==> config.mk <==
export PLATFORM = ihp-sg13g2
export DESIGN_NAME = multicycle_controller_flat
export DESIGN_NICKNAME = d
export VERILOG_FILES = /design/src/rtl/multicycle_controller_if.sv /design/src/rtl/multicycle_controller.sv /design/src/flat_wrapper.sv
export SDC_FILE = /design/constraint.sdc
export NUM_CORES = 1
export LEC_CHECK = 0
export BUFFER_PORTS_ARGS = -buffer_cell sg13g2_buf_2
export CAP_MARGIN = 20
export CORE_AREA = 30 30 93 96
export CTS_BUF_LIST = sg13g2_buf_2
export DETAILED_ROUTE_END_ITERATION = 8
export DIE_AREA = 0 0 123 126
export GPL_TIMING_DRIVEN = 0
export HOLD_SLACK_MARGIN = 0.12
export PLACE_DENSITY = 0.76
export SYNTH_ARGS = -nofsm -noshare
export SYNTH_HDL_FRONTEND = slang
export SYNTH_SLANG_ARGS = --single-unit
==> constraint.sdc <==
create_clock -name clk -period 0.88 [get_ports clk]
set_input_delay 0.044 -clock clk [delete_from_list [all_inputs] [get_ports clk]]
set_output_delay 0.044 -clock clk [all_outputs]
set_load 0.01 [all_outputs]
==> src/rtl/multicycle_controller_if.sv <==
// rtl/multicycle_controller_if.sv - control/status bundle between the multicycle controller and its datapath
//
// Inputs to the controller: decoded instruction fields (Op, I, L, Cond), ALU decoder
// results (FlagW, NoWrite), live ALU flags (ALUFlags) and the memory handshake (MemReady).
// Outputs from the controller: datapath write enables, mux selects, ALUOp and the
// architectural NZCV register (Flags).
interface multicycle_controller_if;
    logic [1:0] Op;
    logic       I;
    logic       L;
    logic [3:0] Cond;
    logic [1:0] FlagW;
    logic       NoWrite;
    logic [3:0] ALUFlags;
    logic       MemReady;

    logic       PCWrite;
    logic       IRWrite;
    logic       RegWrite;
    logic       MemWrite;
    logic       AdrSrc;
    logic [1:0] ALUSrcA;
    logic [1:0] ALUSrcB;
    logic [1:0] ResultSrc;
    logic       ALUOp;
    logic [3:0] Flags;

    // Controller side
    modport master (
        input  Op, I, L, Cond, FlagW, NoWrite, ALUFlags, MemReady,
        output PCWrite, IRWrite, RegWrite, MemWrite, AdrSrc,
               ALUSrcA, ALUSrcB, ResultSrc, ALUOp, Flags
    );

    // Datapath side
    modport slave (
        output Op, I, L, Cond, FlagW, NoWrite, ALUFlags, MemReady,
        input  PCWrite, IRWrite, RegWrite, MemWrite, AdrSrc,
               ALUSrcA, ALUSrcB, ResultSrc, ALUOp, Flags
    );
endinterface

==> src/rtl/multicycle_controller.sv <==
// rtl/multicycle_controller.sv - multicycle control FSM with NZCV register and conditional execution
//
// Ports:
//   clk   - system clock, all state changes on the rising edge
//   reset - synchronous, active-high; returns to FETCH, clears Flags and forces write enables low
//   bus   - multicycle_controller_if.master: instruction fields and handshake in,
//           datapath enables/selects, ALUOp and Flags out
module multicycle_controller #(
    parameter int STATE_W = 4
) (
    input  logic                    clk,
    input  logic                    reset,
    multicycle_controller_if.master bus
);

    typedef enum logic [STATE_W-1:0] {
        FETCH,
        DECODE,
        EXEC_R,
        EXEC_I,
        ALUWB,
        MEMADR,
        MEMREAD,
        MEMWB,
        MEMWRITE,
        BRANCH
    } state_t;

    state_t     state_q;
    state_t     state_d;
    logic [3:0] flags_q;     // {N, Z, C, V}
    logic       condex_q;    // condition outcome latched in DECODE
    logic       alu_op_q;

    logic       condex_now;
    logic       in_exec;

    // ARM condition evaluation against the architectural flags
    function automatic logic cond_eval(input logic [3:0] cond, input logic [3:0] f);
        logic n, z, c, v;
        n = f[3];
        z = f[2];
        c = f[1];
        v = f[0];
        case (cond)
            4'b0000: cond_eval = z;
            4'b0001: cond_eval = !z;
            4'b0010: cond_eval = c;
            4'b0011: cond_eval = !c;
            4'b0100: cond_eval = n;
            4'b0101: cond_eval = !n;
            4'b0110: cond_eval = v;
            4'b0111: cond_eval = !v;
            4'b1000: cond_eval = c && !z;
            4'b1001: cond_eval = !c || z;
            4'b1010: cond_eval = (n == v);
            4'b1011: cond_eval = (n != v);
            4'b1100: cond_eval = !z && (n == v);
            4'b1101: cond_eval = z || (n != v);
            4'b1110: cond_eval = 1'b1;
            default: cond_eval = 1'b0;
        endcase
    endfunction

    assign condex_now = cond_eval(bus.Cond, flags_q);
    assign in_exec    = (state_q == EXEC_R) || (state_q == EXEC_I);

    always_ff @(posedge clk) begin
        if (reset) begin
            state_q  <= FETCH;
            flags_q  <= 4'b0000;
            condex_q <= 1'b0;
            alu_op_q <= 1'b0;
        end else begin
            state_q  <= state_d;
            // Loading ALUOp from the next-state decode makes it a clean flop output
            // that is high for exactly the EXEC cycle.
            alu_op_q <= (state_d == EXEC_R) || (state_d == EXEC_I);
            if (state_q == DECODE) begin
                condex_q <= condex_now;
            end
            // EXEC always lasts one cycle, so this edge is its exit edge.
            if (in_exec && condex_q) begin
                if (bus.FlagW[1]) begin
                    flags_q[3:2] <= bus.ALUFlags[3:2];
                end
                if (bus.FlagW[0]) begin
                    flags_q[1:0] <= bus.ALUFlags[1:0];
                end
            end
        end
    end

    // Next-state decode
    always_comb begin
        state_d = FETCH;
        case (state_q)
            FETCH:    state_d = bus.MemReady ? DECODE : FETCH;
            DECODE: begin
                if (!condex_now || bus.Op == 2'b11) begin
                    state_d = FETCH;
                end else begin
                    case (bus.Op)
                        2'b00:   state_d = bus.I ? EXEC_I : EXEC_R;
                        2'b01:   state_d = MEMADR;
                        2'b10:   state_d = BRANCH;
                        default: state_d = FETCH;
                    endcase
                end
            end
            EXEC_R,
            EXEC_I:   state_d = bus.NoWrite ? FETCH : ALUWB;
            ALUWB:    state_d = FETCH;
            MEMADR:   state_d = bus.L ? MEMREAD : MEMWRITE;
            MEMREAD:  state_d = bus.MemReady ? MEMWB : MEMREAD;
            MEMWB:    state_d = FETCH;
            MEMWRITE: state_d = bus.MemReady ? FETCH : MEMWRITE;
            BRANCH:   state_d = FETCH;
            default:  state_d = FETCH;
        endcase
    end

    // Per-state outputs; write enables are masked by reset as a final step
    logic pc_write, ir_write, reg_write, mem_write;

    always_comb begin
        pc_write      = 1'b0;
        ir_write      = 1'b0;
        reg_write     = 1'b0;
        mem_write     = 1'b0;
        bus.AdrSrc    = 1'b0;
        bus.ALUSrcA   = 2'b00;
        bus.ALUSrcB   = 2'b00;
        bus.ResultSrc = 2'b00;
        case (state_q)
            FETCH: begin
                bus.ALUSrcA   = 2'b01;
                bus.ALUSrcB   = 2'b10;
                bus.ResultSrc = 2'b10;
                ir_write      = bus.MemReady;
                pc_write      = bus.MemReady;
            end
            DECODE: begin
                bus.ALUSrcA   = 2'b01;
                bus.ALUSrcB   = 2'b10;
                bus.ResultSrc = 2'b10;
            end
            EXEC_I: begin
                bus.ALUSrcB   = 2'b01;
            end
            ALUWB: begin
                reg_write     = condex_q;
            end
            MEMADR: begin
                bus.ALUSrcB   = 2'b01;
            end
            MEMREAD: begin
                bus.AdrSrc    = 1'b1;
            end
            MEMWB: begin
                bus.ResultSrc = 2'b01;
                reg_write     = condex_q;
            end
            MEMWRITE: begin
                bus.AdrSrc    = 1'b1;
                mem_write     = condex_q;
            end
            BRANCH: begin
                bus.ALUSrcB   = 2'b01;
                bus.ResultSrc = 2'b10;
                pc_write      = condex_q;
            end
            default: begin
            end
        endcase
    end

    assign bus.PCWrite  = pc_write  && !reset;
    assign bus.IRWrite  = ir_write  && !reset;
    assign bus.RegWrite = reg_write && !reset;
    assign bus.MemWrite = mem_write && !reset;
    assign bus.ALUOp    = alu_op_q;
    assign bus.Flags    = flags_q;

endmodule

==> src/flat_wrapper.sv <==
// flat-port wrapper written by rule: the top's interface ports become plain ports
module multicycle_controller_flat 
#(
    parameter int STATE_W = 4
)
  (clk, reset, bus_Op, bus_I, bus_L, bus_Cond, bus_FlagW, bus_NoWrite, bus_ALUFlags, bus_MemReady, bus_PCWrite, bus_IRWrite, bus_RegWrite, bus_MemWrite, bus_AdrSrc, bus_ALUSrcA, bus_ALUSrcB, bus_ResultSrc, bus_ALUOp, bus_Flags);
  multicycle_controller_if bus_i ();
  input  logic clk;
  input  logic reset;
  input wire logic [$bits(bus_i.Op)-1:0] bus_Op;
  input wire logic [$bits(bus_i.I)-1:0] bus_I;
  input wire logic [$bits(bus_i.L)-1:0] bus_L;
  input wire logic [$bits(bus_i.Cond)-1:0] bus_Cond;
  input wire logic [$bits(bus_i.FlagW)-1:0] bus_FlagW;
  input wire logic [$bits(bus_i.NoWrite)-1:0] bus_NoWrite;
  input wire logic [$bits(bus_i.ALUFlags)-1:0] bus_ALUFlags;
  input wire logic [$bits(bus_i.MemReady)-1:0] bus_MemReady;
  output wire logic [$bits(bus_i.PCWrite)-1:0] bus_PCWrite;
  output wire logic [$bits(bus_i.IRWrite)-1:0] bus_IRWrite;
  output wire logic [$bits(bus_i.RegWrite)-1:0] bus_RegWrite;
  output wire logic [$bits(bus_i.MemWrite)-1:0] bus_MemWrite;
  output wire logic [$bits(bus_i.AdrSrc)-1:0] bus_AdrSrc;
  output wire logic [$bits(bus_i.ALUSrcA)-1:0] bus_ALUSrcA;
  output wire logic [$bits(bus_i.ALUSrcB)-1:0] bus_ALUSrcB;
  output wire logic [$bits(bus_i.ResultSrc)-1:0] bus_ResultSrc;
  output wire logic [$bits(bus_i.ALUOp)-1:0] bus_ALUOp;
  output wire logic [$bits(bus_i.Flags)-1:0] bus_Flags;
  assign bus_i.Op = bus_Op;
  assign bus_i.I = bus_I;
  assign bus_i.L = bus_L;
  assign bus_i.Cond = bus_Cond;
  assign bus_i.FlagW = bus_FlagW;
  assign bus_i.NoWrite = bus_NoWrite;
  assign bus_i.ALUFlags = bus_ALUFlags;
  assign bus_i.MemReady = bus_MemReady;
  assign bus_PCWrite = bus_i.PCWrite;
  assign bus_IRWrite = bus_i.IRWrite;
  assign bus_RegWrite = bus_i.RegWrite;
  assign bus_MemWrite = bus_i.MemWrite;
  assign bus_AdrSrc = bus_i.AdrSrc;
  assign bus_ALUSrcA = bus_i.ALUSrcA;
  assign bus_ALUSrcB = bus_i.ALUSrcB;
  assign bus_ResultSrc = bus_i.ResultSrc;
  assign bus_ALUOp = bus_i.ALUOp;
  assign bus_Flags = bus_i.Flags;
  multicycle_controller #(.STATE_W(STATE_W)) u_core (.clk(clk), .reset(reset), .bus(bus_i));
endmodule
==> ihp-sg13g2_excerpts/config.mk <==
# From ihp-sg13g2/config.mk (excerpt)
# A value set with ?= is a default, which the design's own settings replace.
export DONT_USE_CELLS += \
sg13g2_lgcp_1 \
sg13g2_sighold \
sg13g2_slgcp_1 \
sg13g2_dfrbp_2
export CORE_MARGIN ?= 17.5
export PLACE_DENSITY ?= 0.65
export MIN_ROUTING_LAYER    ?= Metal2
export MAX_ROUTING_LAYER    ?= Metal5
==> ihp-sg13g2_excerpts/tech.lef <==
# From ihp-sg13g2/lef/sg13g2_tech.lef (excerpt)
LAYER Metal2
  TYPE ROUTING ;
  DIRECTION VERTICAL ;
  PITCH 0.48 ;
  WIDTH 0.20 ;
END Metal2
LAYER Metal3
  TYPE ROUTING ;
  DIRECTION HORIZONTAL ;
  PITCH 0.42 ;
  WIDTH 0.20 ;
END Metal3
LAYER Metal4
  TYPE ROUTING ;
  DIRECTION VERTICAL ;
  PITCH 0.48 ;
  WIDTH 0.20 ;
END Metal4
LAYER Metal5
  TYPE ROUTING ;
  DIRECTION HORIZONTAL ;
  PITCH 0.42 ;
  WIDTH 0.20 ;
END Metal5
# From ihp-sg13g2/lef/sg13g2_stdcell.lef (excerpt)
SITE CoreSite
  CLASS CORE ;
  SIZE 0.48 BY 3.78 ;
END CoreSite
==> ihp-sg13g2_excerpts/setRC.tcl <==
# From ihp-sg13g2/setRC.tcl (excerpt)
# Resistance in kohm and capacitance in pF, per um of wire. Final timing uses extracted values instead.
set_layer_rc -layer Metal2 -resistance 2.53519E-03 -capacitance 1.69121E-04
set_layer_rc -layer Metal3 -resistance 1.54329E-03 -capacitance 1.82832E-04
set_layer_rc -layer Metal4 -resistance 6.31424E-04 -capacitance 1.66454E-04
set_layer_rc -layer Metal5 -resistance 6.84051E-04 -capacitance 8.57431E-05
set_wire_rc -signal -resistance 2.07259E-03 -capacitance 1.73072E-04
set_wire_rc -clock -resistance 2.48603E-03 -capacitance 1.44812E-04
==> ihp-sg13g2_excerpts/cells.lib <==
/* Parts of the Liberty data used for synthesis and timing (excerpt, values as in the source). It
   holds, for a selection of cell families, the type with the most instances after synthesis of the
   first run. It also covers part of the worst setup path after synthesis of the first run. Some of
   that path's arcs have their delay table, in full. The other tables are samples, cut to their
   first index points. Other cells, attributes and tables are omitted. */
/* ihp-sg13g2/lib/sg13g2_stdcell_typ_1p20V_25C.lib */
library (sg13g2_stdcell_typ_1p20V_25C) {
  delay_model : table_lookup;
  capacitive_load_unit (1,pf);
  leakage_power_unit : "1pW";
  time_unit : "1ns";
  voltage_unit : "1V";
  nom_temperature : 25;
  nom_voltage : 1.2;
  operating_conditions (sg13g2_stdcell_typ_1p20V_25C) {
    process : 1;
    temperature : 25;
    voltage : 1.2;
  }
  lu_table_template (TIMING_DELAY_7x7ds1) {
    variable_1 : input_net_transition;
    variable_2 : total_output_net_capacitance;
  }
  power_lut_template (passive_POWER_7x1ds1) {
    variable_1 : input_transition_time;
  }
  cell (sg13g2_a21oi_1) {
    area : 9.072;
    cell_leakage_power : 114.477;
    pin (Y) {
      direction : "output";
      function : "!((A1*A2)+B1)";
      timing () {
        related_pin : "A2";
        timing_sense : negative_unate;
        timing_type : combinational;
        cell_fall (TIMING_DELAY_7x7ds1) {
          index_1 ("0.0186, 0.0966, 0.174, 0.3294, 0.6408, 1.263, 2.5074");
          index_2 ("0.001, 0.0234, 0.039, 0.0648, 0.108, 0.18, 0.3");
          values ( \
            "0.0437264, 0.138243, 0.202253, 0.307777, 0.484323, 0.777835, 1.26719", \
            "0.0725252, 0.175583, 0.240124, 0.345771, 0.522307, 0.816419, 1.30523", \
            "0.0914559, 0.207923, 0.275062, 0.381905, 0.558629, 0.85247, 1.34211", \
            "0.117786, 0.261257, 0.336195, 0.449849, 0.629933, 0.924408, 1.41415", \
            "0.153592, 0.344823, 0.436272, 0.566693, 0.762833, 1.06775, 1.55973", \
            "0.200996, 0.46861, 0.587389, 0.752247, 0.983912, 1.32493, 1.84301", \
            "0.265774, 0.637842, 0.805929, 1.027, 1.32473, 1.73945, 2.33171" \
          );
        }
      }
    }
    pin (A1) {
      direction : "input";
      capacitance : 0.00301392;
    }
    pin (A2) {
      direction : "input";
      capacitance : 0.00304949;
    }
    pin (B1) {
      direction : "input";
      capacitance : 0.00287829;
    }
  }
  cell (sg13g2_dfrbpq_1) {
    area : 48.9888;
    cell_leakage_power : 510.516;
    pin (Q) {
      direction : "output";
      function : "IQ";
    }
    pin (CLK) {
      direction : "input";
      capacitance : 0.00276968;
      internal_power () {
        rise_power (passive_POWER_7x1ds1) {
          index_1 ("0.0186, 0.0966");
          values ( \
            "0.0110468, 0.0106605" \
          );
        }
      }
    }
    pin (D) {
      direction : "input";
      capacitance : 0.00141962;
    }
    pin (RESET_B) {
      direction : "input";
      capacitance : 0.00508666;
    }
    ff (IQ,IQN) {
      clear : "RESET_B'";
      clocked_on : "CLK";
      next_state : "D";
    }
  }
  cell (sg13g2_nor2_1) {
    area : 7.2576;
    cell_leakage_power : 82.9235;
    pin (Y) {
      direction : "output";
      function : "!(A+B)";
    }
    pin (A) {
      direction : "input";
      capacitance : 0.00304068;
    }
    pin (B) {
      direction : "input";
      capacitance : 0.00291906;
    }
  }
  cell (sg13g2_o21ai_1) {
    area : 9.072;
    pin (Y) {
      direction : "output";
      function : "!((A1+A2)*B1)";
      timing () {
        related_pin : "A1";
        timing_sense : negative_unate;
        timing_type : combinational;
        cell_fall (TIMING_DELAY_7x7ds1) {
          index_1 ("0.0186, 0.0966, 0.174, 0.3294, 0.6408, 1.263, 2.5074");
          index_2 ("0.001, 0.0234, 0.039, 0.0648, 0.108, 0.18, 0.3");
          values ( \
            "0.0463427, 0.141384, 0.206096, 0.312835, 0.491527, 0.788969, 1.28459", \
            "0.0732122, 0.176555, 0.241735, 0.348663, 0.527427, 0.824863, 1.32033", \
            "0.089886, 0.206298, 0.274053, 0.382101, 0.560917, 0.858647, 1.35448", \
            "0.11147, 0.254549, 0.329951, 0.444608, 0.626838, 0.925009, 1.42063", \
            "0.137592, 0.328458, 0.419869, 0.550991, 0.749079, 1.05726, 1.55546", \
            "0.166737, 0.433131, 0.552685, 0.716619, 0.949946, 1.29328, 1.81636", \
            "0.199399, 0.565233, 0.732938, 0.954609, 1.25187, 1.66783, 2.264" \
          );
        }
      }
    }
    pin (A1) {
      direction : "input";
      capacitance : 0.00337155;
    }
    pin (A2) {
      direction : "input";
      capacitance : 0.0033406;
    }
    pin (B1) {
      direction : "input";
      capacitance : 0.00320963;
    }
  }
}
# --- Word level (Yosys, flattened, before mapping) ---
# Cells that the tools add are included.
totals:
  in_bits: 18
  register_bits: 10
op_classes:
  n_reduce_logical: 29
  eq_ne: 30
  mux: 18
op_table:
  columns: ["cell", "count"]
  rows:
  - ["4-bit equality test (second input constant)", 9]
  - ["4-bit by 3-bit equality test with 1-bit output (second input constant)", 8]
  - ["4-bit by 2-bit equality test with 1-bit output (second input constant)", 6]
  - ["4-bit one-hot mux with 6 select lines", 1]
  - ["1-bit one-hot mux with 15 select lines", 1]
  - ["4-bit two-way mux", 3]
  - ["4-bit one-hot mux with 3 select lines", 1]
  - ["4-bit by 1-bit equality test with 1-bit output (second input constant)", 2]
  - ["4-bit logical NOT", 2]
  - ["1-bit two-way mux", 8]
  - ["2-bit one-hot mux with 2 select lines", 2]
  - ["2-bit OR reduction", 4]
  - ["1-bit logical AND", 7]
  - ["1-bit logical NOT", 6]
  - ["3-bit OR reduction", 2]
  - ["1-bit logical OR", 5]
  - ["2-bit equality test (second input constant)", 2]
  - ["2-bit AND reduction", 2]
  - ["3-bit two-way mux", 1]
  - ["2-bit by 1-bit equality test with 1-bit output (second input constant)", 1]
  - ["2-bit logical NOT", 1]
  - ["1-bit one-hot mux with 2 select lines", 1]
  - ["1-bit equality test", 1]
  - ["1-bit != test", 1]

# --- Longest topological paths before layout ---
# Gate-level depths: netlist of the first run.
depth:
  word_depth: 9
  depth_mapped: 6
  depth_no_buf: 5

# --- Least setup slack after synthesis of the first run ---
# OpenSTA, ideal clock, no wires.
synth_path:
  kind: "register -> register"
  from: "register u_core.flags_q[3] (netlist: u_core.bus.Flags[3])"
  to: "register u_core.state_q[0]"
  path_stages_with_launch: 6
  synth_period_minus_slack_ps: 910
  slack_ps: -30
  arrival_ps: 786
  required_ps: 755
  path_buffers: 0
  path_cell_list: "dfrbpq_1 > xnor2_1 > a221oi_1 > a21oi_1 > a21oi_2 > o21ai_1"
synth_via:
  elab_chain_cells: 7
synth_rtl:
  columns: ["item", "line_no", "source"]
  rows:
  - ["start: declaration", "multicycle_controller.sv:31", "logic [3:0] flags_q;"]
  - ["start signal: assignment", "multicycle_controller.sv:85", "flags_q[3:2] <= bus.ALUFlags[3:2];"]
  - ["1-bit != test / 1-bit equality test (equally long branches)", null, null]
  - ["1-bit logical OR / 1-bit logical AND (equally long branches)", "multicycle_controller.sv:59, multicycle_controller.sv:58", null]
  - ["1-bit one-hot mux with 15 select lines (*)", "multicycle_controller.sv:45", "case (cond)"]
  - ["1-bit logical NOT (*)", "multicycle_controller.sv:100", "if (!condex_now || bus.Op == 2'b11) begin"]
  - ["1-bit logical OR (*)", "multicycle_controller.sv:100", null]
  - ["4-bit two-way mux (*)", "multicycle_controller.sv:100", null]
  - ["4-bit one-hot mux with 6 select lines (*)", "multicycle_controller.sv:97", "case (state_q)"]
  - ["end signal: assignment", "multicycle_controller.sv:75", "state_q <= state_d;"]
  - ["end: declaration", "multicycle_controller.sv:29", "state_t state_q;"]
# Mark *: on every way between the ends. The rest lies on a longest branch, timed or not.
# A chain may end at the register's enable or synchronous reset.

# --- Worst setup path after layout of the first run ---
layout_path:
  from: "register u_core.flags_q[3] (netlist: u_core.bus.Flags[3])"
  to: "register u_core.condex_q"
layout_via:
  elab_chain_cells: 3
layout_rtl:
  columns: ["item", "line_no", "source"]
  rows:
  - ["1-bit != test / 1-bit equality test (equally long branches)", null, null]
  - ["1-bit logical OR / 1-bit logical AND (equally long branches)", "multicycle_controller.sv:59, multicycle_controller.sv:58", null]
  - ["1-bit one-hot mux with 15 select lines (*)", "multicycle_controller.sv:45", null]
  - ["end signal: assignment", "multicycle_controller.sv:80", "condex_q <= condex_now;"]
  - ["end: declaration", "multicycle_controller.sv:32", "logic condex_q;"]
# Marks and branches as above.

# --- Use of the excerpt's cells after synthesis of the first run ---
synth_cell_usage:
  columns: ["cell_type", "count", "total_area_um2"]
  rows:
  - ["nor2_1", 13, 94.3]
  - ["dfrbpq_1", 10, 489.9]
  - ["a21oi_1", 10, 90.7]
  - ["o21ai_1", 8, 72.6]
  - ["types not in the excerpt (26)", 67, 694.9]
  - ["all cells", 108, 1442.4]

# --- Slew, load and delay along the worst setup path after synthesis of the first run ---
# OpenSTA, ideal clock, no wires.
synth_launch:
  kind: "register -> register"
  launch_clk_at_ns: 0.0000
synth_path_arcs:
  columns: ["cell_type", "pins", "edge_in_out", "in_slew_ns", "load_pF", "arc_delay_ns"]
  rows:
  - ["dfrbpq_1", "CLK to Q", "rise to fall", 0.0000, 0.0212, 0.1946]
  - ["xnor2_1", "A to Y", "fall to fall", 0.0723, 0.0110, 0.1391]
  - ["a221oi_1", "A1 to Y", "fall to rise", 0.0882, 0.0031, 0.1510]
  - ["a21oi_1", "A2 to Y", "rise to fall", 0.1090, 0.0060, 0.0990]
  - ["a21oi_2", "A2 to Y", "fall to rise", 0.0637, 0.0198, 0.1237]
  - ["o21ai_1", "A1 to Y", "rise to fall", 0.1106, 0.0014, 0.0782]
synth_capture:
  arrival_ns: 0.7857
  required_ns: 0.7554
  slack_ns: -0.0304

==> results of run 1 <==
## layout make-up
cell class,instances,area share
timing repair buffer,66,0.3042
clock buffer,4,0.01601
inverter,8,0.02082
tie,11,0.03523
buffer,3,0.01681
multi-input combinational,81,0.3859
sequential,10,0.2210
## final timing paths
check,cells after the start,endpoint,startpoint
worst max-delay path,5,u_core.condex_q,u_core.bus.Flags[3]
worst min register to register,2,u_core.bus.Flags[1],u_core.bus.Flags[1]
worst max register to register,5,u_core.condex_q,u_core.bus.Flags[3]
worst min-delay path,5,u_core.state_q[2],bus_NoWrite
## cell usage in the layout, fill, tap and decap left out, drive strengths merged
cell         count
buf             63
nor2            13
a21oi           11
dlygate4sd3     10
tiehi           10
dfrbpq          10
nand2            9
nand3            8
o21ai            8
inv              8
xnor2            4
nand3b           4
nand2b           4
or2              3
nor2b            3
nor3             3
a221oi           2
nand4            2
nor4             1
and2             1
and4             1
and3             1
mux4             1
a22oi            1
or3              1
tielo            1
## flip-flops by register name, indices dropped and copies added (netlist names)
signal	cells
u_core.state_q	4
u_core.condex_q	1
u_core.bus.Flags	4
u_core.bus.ALUOp	1
## worst register-to-register path, delay by kind of cell (launching register included)
kind	cells	stage delay, ns
AO/OA/AOI/OAI	4	0.58
XOR/XNOR	1	0.14
flip-flops	1	0.21
## routing by layer
metal | wire, µm | track usage
Metal3 | 2043 | 0.06281
Metal2 | 2152 | 0.09023
Metal5 | 0 | 0
Metal4 | 167 | 0
## repair_timing
action	in CTS	in global routing
endpoints found under the setup margin	20	20
hold buffers	10	0
resized for setup	28	5
cloned	0	0
pin swaps	23	10
setup buffers	17	6
endpoints found under the hold margin	8	0
## logic make-up (layout without fill, tap and decap cells)
family	Yosys count	count (layout)	share of synthesized area
buffers and inverters	15	81	0.08805
and+or+nand+nor	54	54	0.3447
other	2	11	0.01006
AOI/OAI and AO/OA	22	22	0.1509
xor gates and xnor gates	4	4	0.04025
DFF	10	10	0.3396
muxes	1	1	0.02642
## power by group
group,switching (W),internal (W)
Combinational,0.0000917,0.0000988
Clock,0.0000962,0.0000895
Sequential,0.00000995,0.000626
## metrics by stage
stage | setup TNS [ns] | power (W) | setup WS, ns
final | -1.072 | 0.001013 | -0.1565
after detailed placement | -2.255 | 0.0007828 | -0.2283
after global routing | -1.822 | 0.001050 | -0.2199
after CTS | -1.358 | 0.001009 | -0.1468
after global placement | -0.4625 | 0.0007744 | -0.07740
after floorplan | 0 | 0.0007182 | 0.001557
==> flow_summary.json, run 1 <==
{
  "status": "complete, but fails checks",
  "violations": "negative setup slack",
  "synth_area_per_cell_um2": 13.36,
  "htreeDepth": 1,
  "fin_nets": 202,
  "grt_pass1_wl_um": 6588,
  "multi_input_area_um2": 874.5,
  "p_per_area_nw_per_um2": 446.9,
  "cts_buffer_depth": 2,
  "grt_usage": 0.03743,
  "die_w_um": 123,
  "cts_tree": "done",
  "worst_slack_ns": -0.1565,
  "slew_viol_final": 0,
  "yosys-top-cells-count": "13 x nor2_1, 10 x a21oi_1, 10 x dfrbpq_1",
  "yosysTopAreaCellShare": 0.3396,
  "synth_flop_cell": "dfrbpq_1",
  "syn_inst": 108,
  "place_congestion": 0.5441,
  "vias": 986,
  "crit_buf_inv": 0,
  "yosys-top-cells-area": "dfrbpq_1 34%, nor2_1 6.5%, a21oi_1 6.3%",
  "antenna_cells": 0,
  "tap_cells": 0,
  "area_delta_synth_final_pct": 57.11,
  "placed_cells": 151,
  "drv_fanout": 0,
  "max_clock_freq_mhz": 964.8,
  "start_util": 0.3597,
  "cpPeakStageDelay_ns": 0.21,
  "arrival_ns": 1.08,
  "stdcell_count": 183,
  "regArea_um2": 500.8,
  "worstPathRequired_ns": 0.93,
  "slowest_stage": "dfrbpq_2",
  "wl_um": 4363,
  "finalHoldViolCount": 0,
  "post-route-min-period_ns": 1.036,
  "portBuffers": 31,
  "fin_skew_ns": 0.007217,
  "antenna_left": 0,
  "drc": 0,
  "design_area_um2": 2266,
  "core_region_area_um2": 4010,
  "slew_headroom": 0.9175,
  "crit_type": "register to register",
  "yosysWarningCount": 1,
  "grt_max_degree": 9,
  "cts_sinks": 10,
  "clock_latency_ns": 0.16,
  "syn_area_um2": 1442,
  "cts_buffers": 3,
  "seq_area_frac_synth": 0.3396,
  "drt-initial-drc-count": 58,
  "grt_pass1_vias": 995,
  "wire_per_inst_um": 23.84,
  "ir_drop_v": 0.006580,
  "p_leak_nw": 120.1,
  "yosysUniqueCellTypes": 30,
  "cp_common_cell": "a21oi_1",
  "reg2reg_slack_ns": -0.16,
  "die_y_um": 126,
  "crit_path_max_fanout": 6,
  "worst_pin_slew_ns": 0.2068,
  "critPathLaunchType": "register",
  "yosysTopAreaCell": "dfrbpq_1",
  "hpwl_um": 3255,
  "num_io_pins": 34,
  "dr.pass1.iters": 4,
  "drive_above_1_share": 0.3716,
  "n_fill_cell": 251,
  "die_area_um2": 15500,
  "clockRootBuffer": "buf_2",
  "cp_top_family": "compound AO/OA/AOI/OAI gates",
  "cts.clk_slew.worst_paths_ns": 0.06,
  "placed_area_um2": 1816,
  "cp_cell_sequence": "xnor2_1 -> a221oi_1 -> a21oi_1 -> a21oi_2 -> a21oi_1",
  "period_share": 1.178,
  "setup.worst_path.end_class": "register",
  "synth_most_common_cell": "nor2_1",
  "whs_ns": 0.1566,
  "worstHoldPathType": "primary input to register",
  "synth.ff_latch_count": 10,
  "final_core_util": 0.5652,
  "antenna_found_initial": 0,
  "rows": 17,
  "maxCapViolations": 0,
  "via_per_inst": 5.388,
  "overflow": 0,
  "rsz0062_at_grt": "true",
  "setup_violations": 10
}
(Power assumes the default switching activity.)
==> run 2: changes to the inputs <==
==> constraint.sdc (replaced) <==
create_clock -name clk -period 0.88 [get_ports clk]
set_input_delay 0.088 -clock clk [delete_from_list [all_inputs] [get_ports clk]]
set_output_delay 0.088 -clock clk [all_outputs]
set_load 0.01 [all_outputs]
==> run 2 against run 1 <==
The run still ends with negative setup slack unresolved. Combinational power down 5%. Power down 1.0%. Sequential power about the same. Clock power about the same. First-iteration DRC count up 31%. Utilization down 1.8 points. Clock-buffer cell count unchanged. Routed wire length down 1.7%. Clock skew up 0.0011 ns. Critical path depth up 1. Die area unchanged. Critical path type unchanged. Critical endpoint unchanged.
==> flow_summary.json, run 2 (synthesized netlist as in run 1, its figures left out) <==
{
  "cts_tree": "done",
  "clock_latency_ns": 0.16,
  "worstHoldPathType": "primary input to register",
  "grt_pass1_wl_um": 6393,
  "num_io_pins": 34,
  "cts.clk_slew.worst_paths_ns": 0.07,
  "worst_slack_ns": -0.1421,
  "cts_buffers": 3,
  "setup_violations": 14,
  "antenna_cells": 0,
  "cts_sinks": 10,
  "cpPeakStageDelay_ns": 0.22,
  "post-route-min-period_ns": 1.022,
  "slowest_stage": "dfrbpq_2",
  "stdcell_count": 181,
  "start_util": 0.3597,
  "slew_headroom": 0.9151,
  "worstPathRequired_ns": 0.92,
  "wire_per_inst_um": 23.70,
  "clockRootBuffer": "buf_2",
  "switchingPower_w": 0.0001970,
  "layout_commonest_cell": "buf_2",
  "portBuffers": 31,
  "tap_cells": 0,
  "metal2_length_um": 2119,
  "cts_buffer_depth": 2,
  "antenna_left": 0,
  "dr.pass1.iters": 4,
  "setup.worst_path.end_class": "register",
  "drive_above_1_share": 0.3757,
  "antenna_found_initial": 0,
  "place_congestion": 0.5441,
  "violations": "negative setup slack",
  "die_w_um": 123,
  "critPathLaunchType": "register",
  "crit_type": "register to register",
  "fin_skew_ns": 0.008349,
  "ir_drop_v": 0.005865,
  "vias": 980,
  "die_area_um2": 15500,
  "finalPower_w": 0.001002,
  "wl_metal3_um": 2070,
  "wl_metal4_um": 99,
  "seqPwrFrac": 0.634,
  "p_sw_frac": 0.1965,
  "drv_fanout": 0,
  "max_clock_freq_mhz": 978.3,
  "rsz0062_at_grt": "true",
  "p_per_area_nw_per_um2": 457.0,
  "final_cell_mix": "41 x buf_2, 21 x buf_1, 10 x tiehi",
  "cp_cell_sequence": "xnor2_1 -> buf_2 -> nand2b_1 -> nand3b_1 -> a21oi_2 -> a21oi_1",
  "final_core_util": 0.5471,
  "grt_usage": 0.03634,
  "grt_max_degree": 9,
  "finalHoldViolCount": 0,
  "via_per_inst": 5.414,
  "drc": 0,
  "intPower_w": 0.0008054,
  "status": "complete, but fails checks",
  "rows": 17,
  "p_leak_nw": 121.5,
  "placed_cells": 151,
  "core_region_area_um2": 4010,
  "overflow": 0,
  "power_frac_clock": 0.185,
  "arrival_ns": 1.07,
  "drt-initial-drc-count": 76,
  "crit_path_max_fanout": 6,
  "worst_pin_slew_ns": 0.2130,
  "slew_viol_final": 0,
  "combPwrFrac": 0.181,
  "hpwl_um": 3255,
  "htreeDepth": 1,
  "maxCapViolations": 0,
  "area_delta_synth_final_pct": 52.08,
  "wl_um": 4289,
  "grt_pass1_vias": 980,
  "fin_nets": 200,
  "period_share": 1.162,
  "die_y_um": 126
}
run 2: power by group through the flow:
stage | sequential (W) | combinational, W | clock (W)
finish | 0.000635 | 0.000181 | 0.000186
global route | 0.000635 | 0.000198 | 0.000208
CTS | 0.000637 | 0.000167 | 0.000191
detailed placement | 0.000646 | 0.000137 | 0
global placement | 0.000645 | 0.000129 | 0
floorplan | 0.000642 | 0.0000761 | 0
run 2: per-stage QoR:
step           area, µm²  hold WS, ns  setup TNS, ns  setup WS [ns]
3_3_place_gp        1794       0.2630        -0.5144       -0.09198
6_report            2194       0.1328         -1.242        -0.1421
5_1_grt             2194       0.1303         -2.321        -0.2141
2_1_floorplan       1513       0.1928              0       0.001557
3_5_place_dp        1816       0.2545         -2.568        -0.2283
4_1_cts             2165       0.1225         -2.102        -0.1598
run 2: path summary, 6_finish.rpt:
check / startpoint / endpoint / slack, ns / depth (start not counted)
setup / recovery: u_core.bus.Flags[3] / u_core.condex_q / -0.14 / 6
hold reg to reg: u_core.bus.Flags[1] / u_core.bus.Flags[1] / 0.34 / 2
setup reg to reg: u_core.bus.Flags[3] / u_core.condex_q / -0.14 / 6
hold / removal: bus_MemReady / u_core.state_q[0] / 0.13 / 3
run 2: worst max-delay path, delay by kind of cell (launching register included):
family                 cells  cell delay, ns
XOR/XNOR                   1            0.15
flip-flops                 1            0.22
AO/OA/AOI/OAI              2            0.25
buffers and inverters      1            0.12
AND/OR/NAND/NOR            2            0.17
run 2: final cells by class:
class / instances / area (µm²)
Buffer: 4 / 45.36
Clock buffer: 4 / 36.29
Fill cell: 261 / 1816
Inverter: 8 / 47.17
Multi-Input combinational cell: 81 / 872.7
Sequential cell: 10 / 500.8
Tie cell: 11 / 79.83
Timing Repair Buffer: 63 / 611.5
run 2: routing by layer:
layer	global-route usage	part of all wire	vias up
Metal4	0	0.023	0
Metal2	0.08724	0.49	447
Metal3	0.06123	0.48	22
Metal5	0	0	-
Metal1	-	-	511
run 2: what timing repair did:
item	4_1_cts	5_1_grt
setup endpoints to repair	20	20
gates resized for setup	22	8
hold buffers	6	0
setup buffers	18	6
pin swaps	20	15
endpoints found under the hold margin	3	0
==> run 3: changes to the inputs <==
--- a/config.mk
+++ b/config.mk
@@ -14,6 +14,7 @@
 export GPL_TIMING_DRIVEN = 0
 export HOLD_SLACK_MARGIN = 0.12
 export PLACE_DENSITY = 0.76
+export RECOVER_POWER = 100
 export SYNTH_ARGS = -nofsm -noshare
 export SYNTH_HDL_FRONTEND = slang
 export SYNTH_SLANG_ARGS = --single-unit
==> run 3 against run 2 <==
The run still ends with negative setup slack unresolved. Cell count unchanged. Setup slack about the same. Fmax about the same. Sequential share of layout area about the same. Flip-flop and latch count unchanged. Die area unchanged. Final area down 0.17%. Clock power about the same. Hold slack unchanged. Utilization down 0.090 points. First-iteration DRC count unchanged. Sequential power about the same. Largest power group unchanged.
==> flow_summary.json, run 3 (synthesized netlist as in run 1, its figures left out) <==
{
  "status": "complete, but fails checks",
  "violations": "negative setup slack",
  "slew_headroom": 0.9151,
  "p_per_area_nw_per_um2": 457.7,
  "startpoint": "u_core.bus.Flags[3]",
  "intPower_w": 0.0008053,
  "multi_input_area_um2": 872.7,
  "area_delta_synth_final_pct": 51.82,
  "cts.clk_slew.worst_paths_ns": 0.07,
  "crit_path_max_fanout": 6,
  "maxCapViolations": 0,
  "p_sw_frac": 0.1965,
  "switchingPower_w": 0.0001969,
  "die_y_um": 126,
  "drt-initial-drc-count": 76,
  "critPathLaunchType": "register",
  "htreeDepth": 1,
  "cts_sinks": 10,
  "pre_cts_slack_ns": -0.2283,
  "portBuffers": 31,
  "slew_viol_final": 0,
  "p_leak_nw": 121.3,
  "via_per_inst": 5.420,
  "drc": 0,
  "ir_drop_v": 0.005865,
  "worstHoldPathType": "primary input to register",
  "n_fill_cell": 262,
  "overflow": 0,
  "die_area_um2": 15500,
  "vias": 981,
  "wl_um": 4282,
  "clock_latency_ns": 0.16,
  "power_frac_clock": 0.185,
  "wire_per_inst_um": 23.66,
  "antenna_left": 0,
  "arrival_ns": 1.07,
  "grt_pass1_vias": 980,
  "worstReg2RegStart": "u_core.bus.Flags[3]",
  "max_clock_freq_mhz": 977.9,
  "seqPwrFrac": 0.634,
  "place_congestion": 0.5441,
  "rsz0062_at_grt": "true",
  "rows": 17,
  "post-route-min-period_ns": 1.023,
  "fin_nets": 200,
  "regArea_um2": 500.8,
  "wl_metal4_um": 99,
  "start_util": 0.3597,
  "cts_buffer_depth": 2,
  "reg2reg_slack_ns": -0.14,
  "worst_slack_ns": -0.1426,
  "combPwrFrac": 0.181,
  "worstPathRequired_ns": 0.92,
  "hold_depth": 3,
  "setup.worst_path.end_class": "register",
  "cts_tree": "done",
  "rr_worst_depth": 6,
  "hpwl_um": 3255,
  "design_area_um2": 2190,
  "final_cell_mix": "39 x buf_2, 23 x buf_1, 10 x tiehi",
  "drv_fanout": 0,
  "fin_skew_ns": 0.008341,
  "grt_max_degree": 9,
  "grt_usage": 0.03634,
  "placed_area_um2": 1816,
  "endpoint": "u_core.condex_q",
  "antenna_found_initial": 0,
  "dr.pass1.iters": 4,
  "period_share": 1.162,
  "finalHoldViolCount": 0,
  "final_core_util": 0.5462,
  "wl_metal3_um": 2067,
  "layout_commonest_cell": "buf_2",
  "antenna_cells": 0,
  "crit_type": "register to register",
  "core_region_area_um2": 4010,
  "cts_buffers": 3,
  "worst_pin_slew_ns": 0.2129,
  "die_w_um": 123,
  "num_io_pins": 34,
  "drive_above_1_share": 0.3646,
  "tap_cells": 0,
  "grt_pass1_wl_um": 6393,
  "clockRootBuffer": "buf_2",
  "metal2_length_um": 2115,
  "setup_violations": 14,
  "r2r-end": "u_core.condex_q"
}
## run 3: cell count changes in the layout (fill, tap and decap cells not counted)
cell   delta
buf_1     +2
buf_2     -2
## run 3: per-stage QoR
step | power [W] | setup TNS (ns) | cells | hold slack [ns]
global route | 0.001040 | -2.321 | 181 | 0.1303
finish | 0.001002 | -1.244 | 181 | 0.1328
detailed placement | 0.0007828 | -2.568 | 151 | 0.2545
global placement | 0.0007744 | -0.5144 | 148 | 0.2630
floorplan | 0.0007182 | 0 | 117 | 0.1928
CTS | 0.0009958 | -2.102 | 178 | 0.1225
## run 3: what timing repair did
action                                  in CTS  in global routing
gates resized for setup                     22                  8
pin swaps                                   20                 15
setup buffers                               18                  6
gates cloned                                 0                  0
hold buffers                                 6                  0
hold endpoints to repair                     3                  0
endpoints found under the setup margin      20                 20
## run 3: final cells by class
cell class,instances,share of cell area
multi-input combinational,81,0.3985
timing repair buffer,63,0.2775
sequential,10,0.2287
tie,11,0.03645
inverter,8,0.02154
buffer,4,0.02071
clock buffer,4,0.01657
## run 3: routing by layer
metal	part of all wire	GRT usage	vias to the layer above
Metal5	0	0	-
Metal4	0.023	0	0
Metal3	0.48	0.06123	22
Metal2	0.49	0.08724	448
Metal1	-	-	511
## run 3: worst min path at each step
stage | slack [ns] | startpoint | end
6_report | 0.13 | bus_MemReady | u_core.state_q[0]
3_3_place_gp | 0.26 | bus_ALUFlags[1] | u_core.bus.Flags[1]
4_1_cts | 0.12 | bus_MemReady | u_core.state_q[0]
5_1_grt | 0.13 | bus_MemReady | u_core.state_q[0]
2_1_floorplan | 0.19 | bus_MemReady | u_core.state_q[0]
3_5_place_dp | 0.25 | reset | u_core.bus.Flags[3]
## run 3: worst max-delay path, stage by stage, from the launching register on
cell and delay [ns]:
dfrbpq_2 0.22, xnor2_1 0.15, buf_2 0.12, nand2b_1 0.07, nand3b_1 0.10, a21oi_2 0.16
a21oi_1 0.09
## run 3: power groups by stage
stage | registers, W | logic [W] | clock network [W]
finish | 0.000635 | 0.000181 | 0.000186
global route | 0.000635 | 0.000198 | 0.000208
CTS | 0.000637 | 0.000167 | 0.000191
detailed placement | 0.000646 | 0.000137 | 0
global placement | 0.000645 | 0.000129 | 0
floorplan | 0.000642 | 0.0000761 | 0
